===== src/rtl/usb_tx_encoder.sv =====
// USB full-speed transmit line encoder: bit stuffing, NRZI encoding onto
// dplus/dminus, and SE0-SE0-J end-of-packet generation. Line changes only on
// bit_strobe cycles; stuffing tells upstream to hold its shifter for one bit.
module usb_tx_encoder #(
  parameter int unsigned STUFF_LIMIT = 6
) (
  input  logic clk,
  input  logic n_rst,
  input  logic bit_strobe,
  input  logic tx_active,
  input  logic serial_in,
  input  logic eop,
  output logic stuffing,
  output logic dplus,
  output logic dminus,
  output logic busy,
  output logic eop_done
);

  typedef enum logic [2:0] {
    IDLE,
    DATA,
    SE0_1,
    SE0_2,
    EOP_J
  } state_t;

  localparam logic [2:0] LIMIT = 3'(STUFF_LIMIT);

  state_t     state, state_next;
  logic       level, level_next;
  logic [2:0] ones_cnt, ones_cnt_next;
  logic       eop_pend, eop_pend_next;
  logic       dplus_next, dminus_next;
  logic       eop_done_next;
  logic       eop_req;

  // An eop arriving on a strobe cycle counts as already pending for that strobe
  assign eop_req = eop_pend | (eop & (state != IDLE));

  // A stuff bit is owed whenever the run of ones has reached the limit in DATA
  assign stuffing = (state == DATA) && (ones_cnt == LIMIT);

  // Next-state, line level and counter decisions, evaluated per bit strobe
  always_comb begin
    state_next    = state;
    level_next    = level;
    ones_cnt_next = ones_cnt;
    eop_pend_next = eop_req;
    dplus_next    = dplus;
    dminus_next   = dminus;
    eop_done_next = 1'b0;

    case (state)
      IDLE: begin
        eop_pend_next = 1'b0;
        dplus_next    = 1'b1;
        dminus_next   = 1'b0;
        level_next    = 1'b1;
        ones_cnt_next = 3'd0;
        if (tx_active) begin
          state_next = DATA;
        end
      end

      DATA: begin
        if (bit_strobe) begin
          if (ones_cnt == LIMIT) begin
            level_next    = ~level;
            ones_cnt_next = 3'd0;
            dplus_next    = ~level;
            dminus_next   = level;
          end else if (eop_req) begin
            state_next  = SE0_1;
            dplus_next  = 1'b0;
            dminus_next = 1'b0;
          end else if (!tx_active) begin
            state_next    = IDLE;
            level_next    = 1'b1;
            ones_cnt_next = 3'd0;
            eop_pend_next = 1'b0;
            dplus_next    = 1'b1;
            dminus_next   = 1'b0;
          end else if (!serial_in) begin
            level_next    = ~level;
            ones_cnt_next = 3'd0;
            dplus_next    = ~level;
            dminus_next   = level;
          end else begin
            if (ones_cnt < LIMIT) begin
              ones_cnt_next = ones_cnt + 3'd1;
            end
            dplus_next  = level;
            dminus_next = ~level;
          end
        end
      end

      SE0_1: begin
        if (bit_strobe) begin
          state_next  = SE0_2;
          dplus_next  = 1'b0;
          dminus_next = 1'b0;
        end
      end

      SE0_2: begin
        if (bit_strobe) begin
          state_next  = EOP_J;
          dplus_next  = 1'b1;
          dminus_next = 1'b0;
        end
      end

      EOP_J: begin
        if (bit_strobe) begin
          state_next    = IDLE;
          eop_done_next = 1'b1;
          eop_pend_next = 1'b0;
          ones_cnt_next = 3'd0;
          level_next    = 1'b1;
          dplus_next    = 1'b1;
          dminus_next   = 1'b0;
        end
      end

      default: begin
        state_next = IDLE;
      end
    endcase
  end

  // State, counters and registered line outputs; reset forces the line to J
  always_ff @(posedge clk or negedge n_rst) begin
    if (!n_rst) begin
      state    <= IDLE;
      level    <= 1'b1;
      ones_cnt <= 3'd0;
      eop_pend <= 1'b0;
      dplus    <= 1'b1;
      dminus   <= 1'b0;
      busy     <= 1'b0;
      eop_done <= 1'b0;
    end else begin
      state    <= state_next;
      level    <= level_next;
      ones_cnt <= ones_cnt_next;
      eop_pend <= eop_pend_next;
      dplus    <= dplus_next;
      dminus   <= dminus_next;
      busy     <= (state_next != IDLE);
      eop_done <= eop_done_next;
    end
  end

endmodule

===== config.mk =====
export PLATFORM = ihp-sg13g2
export DESIGN_NAME = usb_tx_encoder
export DESIGN_NICKNAME = d
export VERILOG_FILES = /design/src/rtl/usb_tx_encoder.sv
export SDC_FILE = /design/constraint.sdc
export NUM_CORES = 1
export LEC_CHECK = 0
export ABC_AREA = 1
export BUFFER_PORTS_ARGS = -buffer_cell sg13g2_buf_2
export CORE_AREA = 20 20 83 86
export CTS_BUF_LIST = sg13g2_buf_16
export CTS_CLUSTER_DIAMETER = 200
export DETAILED_ROUTE_END_ITERATION = 12
export DIE_AREA = 0 0 103 106
export SLEW_MARGIN = 15
export SYNTH_ARGS = -nofsm -noshare
export SYNTH_HDL_FRONTEND = slang
export SYNTH_SLANG_ARGS = --single-unit

===== constraint.sdc =====
create_clock -name clk -period 2.6 [get_ports clk]
set_input_delay 0.65 -clock clk [delete_from_list [all_inputs] [get_ports clk]]
set_output_delay 0.65 -clock clk [all_outputs]
set_load 0.05 [all_outputs]

==> impl_metrics.ini, run 1 <==
[drt]
dr.pass1.iters = 4
post_drt_wl_per_cell_microns = 19.8
routed_wirelength_microns = 2120
metal2Wirelength_microns = 1230
drt_iter0_drc = 41
route.metal4.wl_microns = 31
ant_nets = 0
vias = 609
dr_wl_metal3_microns = 861
drc = 0
vias_per_cell = 5.69

[yosys]
netlist_area_sq_um = 1240
synth_seq_cells = 12
synth-simple-area-share_pct = 34.9
syn_area_per_cell_sq_um = 13.4
syn_nets = 99
synthTopCellsByCount = nand2_1, inv_1, dfrbpq_1
yosys-top-cells-area = dfrbpq_1, nand2_1, inv_1
synth.most_common_cell = nand2_1
synthMuxAreaShare_pct = 0
yosysTopAreaCell = dfrbpq_1
syn_inst = 93
seq_area_frac_synth_pct = 47.3
synth_top_area_share_pct = 47.3
synth-xor-area-share_pct = 2.34
ys_warn_count = 1
synth_comb_area_leader = simple AND/OR/NAND/NOR gates
synth_cell_types = 17
synth_compound_area_share_pct = 7.44
ys.flop_type = dfrbpq_1

[timing]
skew_ns = 0.000872
tightest_slew_ns = 0.199
fin_setup_tns_ns = 0
grt_setup_unrepaired = no
drv_fanout = 0
layout_min_cycle_time_ns = 1.49
slew_headroom_pct = 92.0
drv_slew = 0
period_share_pct = 57.2
hold_slack_ns = 0.295
timing.final.ws_setup_ns = 1.11
finalHoldViolations = 0
clock.fmax_ghz = 0.672
setup_viol = 0

[finish]
finalInstanceArea_sq_um = 1480
diodes = 0
layout.nets = 115
post-route-util_pct = 39.1
fin_cells = 107
area_growth_pct = 18.8
layout-drive-gt1-share_pct = 18.7

[power]
pwr-share-clk_pct = 27.6
vdd_drop_max_uv = 3720
p_total_mw = 0.802
powerDensity_nw_per_um2 = 543
seqPwrFrac_pct = 44.9
pwr-share-comb_pct = 27.5
p_sw_mw = 0.233
p_int_mw = 0.569
swShare_pct = 29.1
p_leak_nw = 146

[clock_tree]
h-tree-depth = 1
ctsResizeCount = 0
cts-root-buf = buf_16
cts_buffers = 3
cts_sinks = 12
cts_max_path_buffers = 2
cts_tree = done
postCtsSetupBuffers = 0
cts_hold_buf = 0
path_clk_slew_ns = 0.02
clk_latency_ns = 0.12

[min_path]
min-delay-path-class = reg2reg

[global_route]
grt_overflow = 0
antenna_found_initial = 0
track_usage_pct = 3.09
grt_pass1_vias = 577
grt_max_degree = 8
grt_pass1_wl_microns = 3590

[critical_path]
path_class = reg2out
crit_path_start_kind = flip-flop
cp.arrival_ns = 0.84
crit_path_max_fanout = 6
crit_required_ns = 1.95
critPathCaptureType = output pin

[placement]
placedCellCount = 104
portBuffers = 10
hpwlAfterDp_microns = 1710
pre_cts_slack_ns = 1.19
post_dp_cell_area_sq_um = 1340
globalplace.congestion = 0.472

[run]
cap_violations = 0

[die]
core_area_sq_um = 3770
num_rows = 16
die_w_microns = 103
taps = 0
start_util_pct = 32.9
ioPinCount = 11
die_h_microns = 106
die_area_sq_um = 10900

[outcome]
outcome = complete, no violations
[layout by cell type, fill, tap and decap left out]
cell / n
buf_2: 10
inv_1: 15
nand2_2: 3
inv_4: 1
xnor2_1: 2
a21oi_1: 6
nor3_1: 5
nand2_1: 20
buf_16: 3
dfrbpq_1: 12
nor2_2: 2
o21ai_1: 3
nand4_1: 4
and2_1: 1
nor2_1: 10
nor2b_1: 1
inv_2: 1
a22oi_1: 1
buf_1: 1
nand3_1: 6
[cells by family after synthesis]
logic type | after synthesis
xor gates and xnor gates | 2
DFF | 12
and+or+nand+nor | 52
AOI/OAI and AO/OA | 10
buffers and inverters | 17
[final cells by class]
cell class | instances | area, sq um
timing repair buffer | 11 | 98.0
inverter | 17 | 99.8
fill | 265 | 2300
multi-input combinational | 64 | 555
sequential | 12 | 588
clock buffer | 3 | 136
[state kept, by name, summed over array words and instances (netlist names)]
name / cells
busy: 1
dminus: 1
dplus: 1
eop_done: 1
eop_pend: 1
level: 1
ones_cnt: 3
state: 3
[worst max-delay path: stages (launching register included)]
cell and delay, ns:
dfrbpq_1 0.22, inv_1 0.05, nand3_1 0.18, nor2_1 0.11, buf_2 0.16
[power by group through the flow]
| stage | clock (mW) | combinational [mW] | sequential (mW) |
|---|---|---|---|
| after floorplan | 0 | 0.151 | 0.372 |
| after global placement | 0 | 0.215 | 0.360 |
| after detailed placement | 0 | 0.220 | 0.362 |
| after CTS | 0.224 | 0.221 | 0.361 |
| after global routing | 0.232 | 0.251 | 0.364 |
| final | 0.222 | 0.221 | 0.360 |
[metal layers]
metal	GRT usage, %	part of all wire [%]	vias to the layer above
Metal4	0	1.5	0
Metal5	0	0	-
Metal3	4.18	41	9
Metal2	8.92	58	265
Metal1	-	-	335
[path summary, 6_finish.rpt]
| check | depth (start not counted) | slack (ns) | start | endpoint |
|---|---|---|---|---|
| worst max-delay path | 4 | 1.11 | ones_cnt[0] | stuffing |
| worst min-delay path | 2 | 0.29 | dminus | dminus |
| worst max register to register | 6 | 1.59 | ones_cnt[0] | ones_cnt[1] |
| worst min register to register | 2 | 0.29 | dminus | dminus |
| max in group asynchronous | 2 | 1.58 | n_rst | ones_cnt[2] |
| min in group asynchronous | 1 | 0.76 | n_rst | state[2] |
No activity file was read; power rests on OpenSTA's default activity.
==> inputs of run 2 (changes only) <==
- clock period: 2.6 -> 1.2 ns (I/O delays scaled with it)
==> impl_metrics.ini, run 2 (synthesized netlist as in run 1, its figures left out) <==
[timing]
layout_min_cycle_time_ns = 1.15
finalHoldViolations = 0
setup_viol = 0
grt_setup_unrepaired = no
clock.fmax_ghz = 0.867
skew_ns = 0.000603
hold_slack_ns = 0.300
slew_headroom_pct = 91.8
tightest_slew_ns = 0.205
drv_fanout = 0
period_share_pct = 96.1
fin_setup_tns_ns = 0
drv_slew = 0

[global_route]
antenna_found_initial = 0
grt_pass1_vias = 598
grt_pass1_wl_microns = 3590
busiest_layer = Metal2
track_usage_pct = 3.05
grt_max_degree = 8
use_metal4_pct = 0
use_metal3_pct = 4.44
grt_overflow = 0
use_metal2_pct = 8.37

[finish]
final_cell_mix = nand2_1, inv_1, dfrbpq_1, nor2_1, buf_2
layout.nets = 117
finalInstanceArea_sq_um = 1490
post-route-util_pct = 39.5
area_growth_pct = 20.0
final_common_cell = nand2_1
reg.largest.list = ones_cnt x3, state x3
diodes = 0
layout-drive-gt1-share_pct = 18.3

[clock_tree]
cts_buffers = 3
cts-root-buf = buf_16
ctsResizeCount = 0
cts_sinks = 12
h-tree-depth = 1
path_clk_slew_ns = 0.02
clk_latency_ns = 0.12
cts_tree = done
cts_max_path_buffers = 2
cts_hold_buf = 0

[drt]
vias_per_cell = 5.62
dr.pass1.iters = 4
post_drt_wl_per_cell_microns = 19.2
drt_iter0_drc = 40
vias = 613
routed_wirelength_microns = 2100
ant_nets = 0
drc = 0

[critical_path]
path_delay_family = simple AND/OR/NAND/NOR gates
crit_required_ns = 0.90
r2r_cells = 6
crit_path_start_kind = flip-flop
path_class = reg2out
crit_path_max_fanout = 6
path_depth = 4
crit_buf_inv = 2
critPathCaptureType = output pin
slowest_delay_ns = 0.23
cp.arrival_ns = 0.85
cp_cell_sequence = inv_1 > nand3_1 > nor2_1 > buf_2
slowest_stage = dfrbpq_1

[placement]
post_dp_cell_area_sq_um = 1340
globalplace.congestion = 0.472
hpwlAfterDp_microns = 1730
portBuffers = 10

[min_path]
min-delay-path-class = reg2reg
whs_path_depth = 2

[die]
taps = 0
die_h_microns = 106
num_rows = 16
start_util_pct = 32.9
ioPinCount = 11
core_area_sq_um = 3770
die_area_sq_um = 10900
die_w_microns = 103

[power]
powerDensity_nw_per_um2 = 1160
vdd_drop_max_uv = 13600
p_total_mw = 1.73
p_leak_nw = 149

[run]
cap_violations = 0

[outcome]
outcome = complete, no violations
[run 2: final cells by class]
type | count | area, sq um
clock buffers | 3 | 136
fillers | 248 | 2280
inverters | 17 | 99.8
multi-input cells | 64 | 555
flip-flops and latches | 12 | 588
repair buffers | 13 | 112
[run 2: layer usage]
| layer | part of all wire (%) | routed length (microns) | vias to the layer above |
|---|---|---|---|
| Metal5 | 0 | 0 | - |
| Metal4 | 0.67 | 14 | 0 |
| Metal3 | 40 | 835 | 4 |
| Metal2 | 59 | 1250 | 269 |
| Metal1 | - | - | 340 |
[run 2: worst min-delay path: cells and delay by family (launching register included)]
family                 cells  cell delay (ns)
DFF                        1             0.17
AOI/OAI and AO/OA          1             0.05
buffers and inverters      1             0.04
[run 2: stage by stage]
stage               setup slack [ns]  cells
global placement               0.166    104
global route                 0.00337    109
finish                        0.0469    109
CTS                           0.0301    107
floorplan                      0.161     93
detailed placement             0.158    104
[run 2: timing repair]
item                                   4_1_cts  5_1_grt
setup buffers                                0        2
endpoints found under the hold margin        0        0
setup endpoints to repair                    0        1
[run 2: path summary, 6_finish.rpt]
| check | startpoint | endpoint | slack (ns) |
|---|---|---|---|
| setup / recovery | ones_cnt[0] | stuffing | 0.05 |
| hold / removal | dminus | dminus | 0.30 |
| setup reg to reg | ones_cnt[0] | busy | 0.18 |
| hold reg to reg | dminus | dminus | 0.30 |
| max in group asynchronous | n_rst | level | 0.53 |
| min in group asynchronous | n_rst | state[2] | 0.41 |
[run 2: power by group]
| part | internal [mW] | switching (mW) | total (mW) |
|---|---|---|---|
| clock network | 0.363 | 0.110 | 0.473 |
| logic | 0.154 | 0.323 | 0.477 |
| registers | 0.715 | 0.0670 | 0.782 |
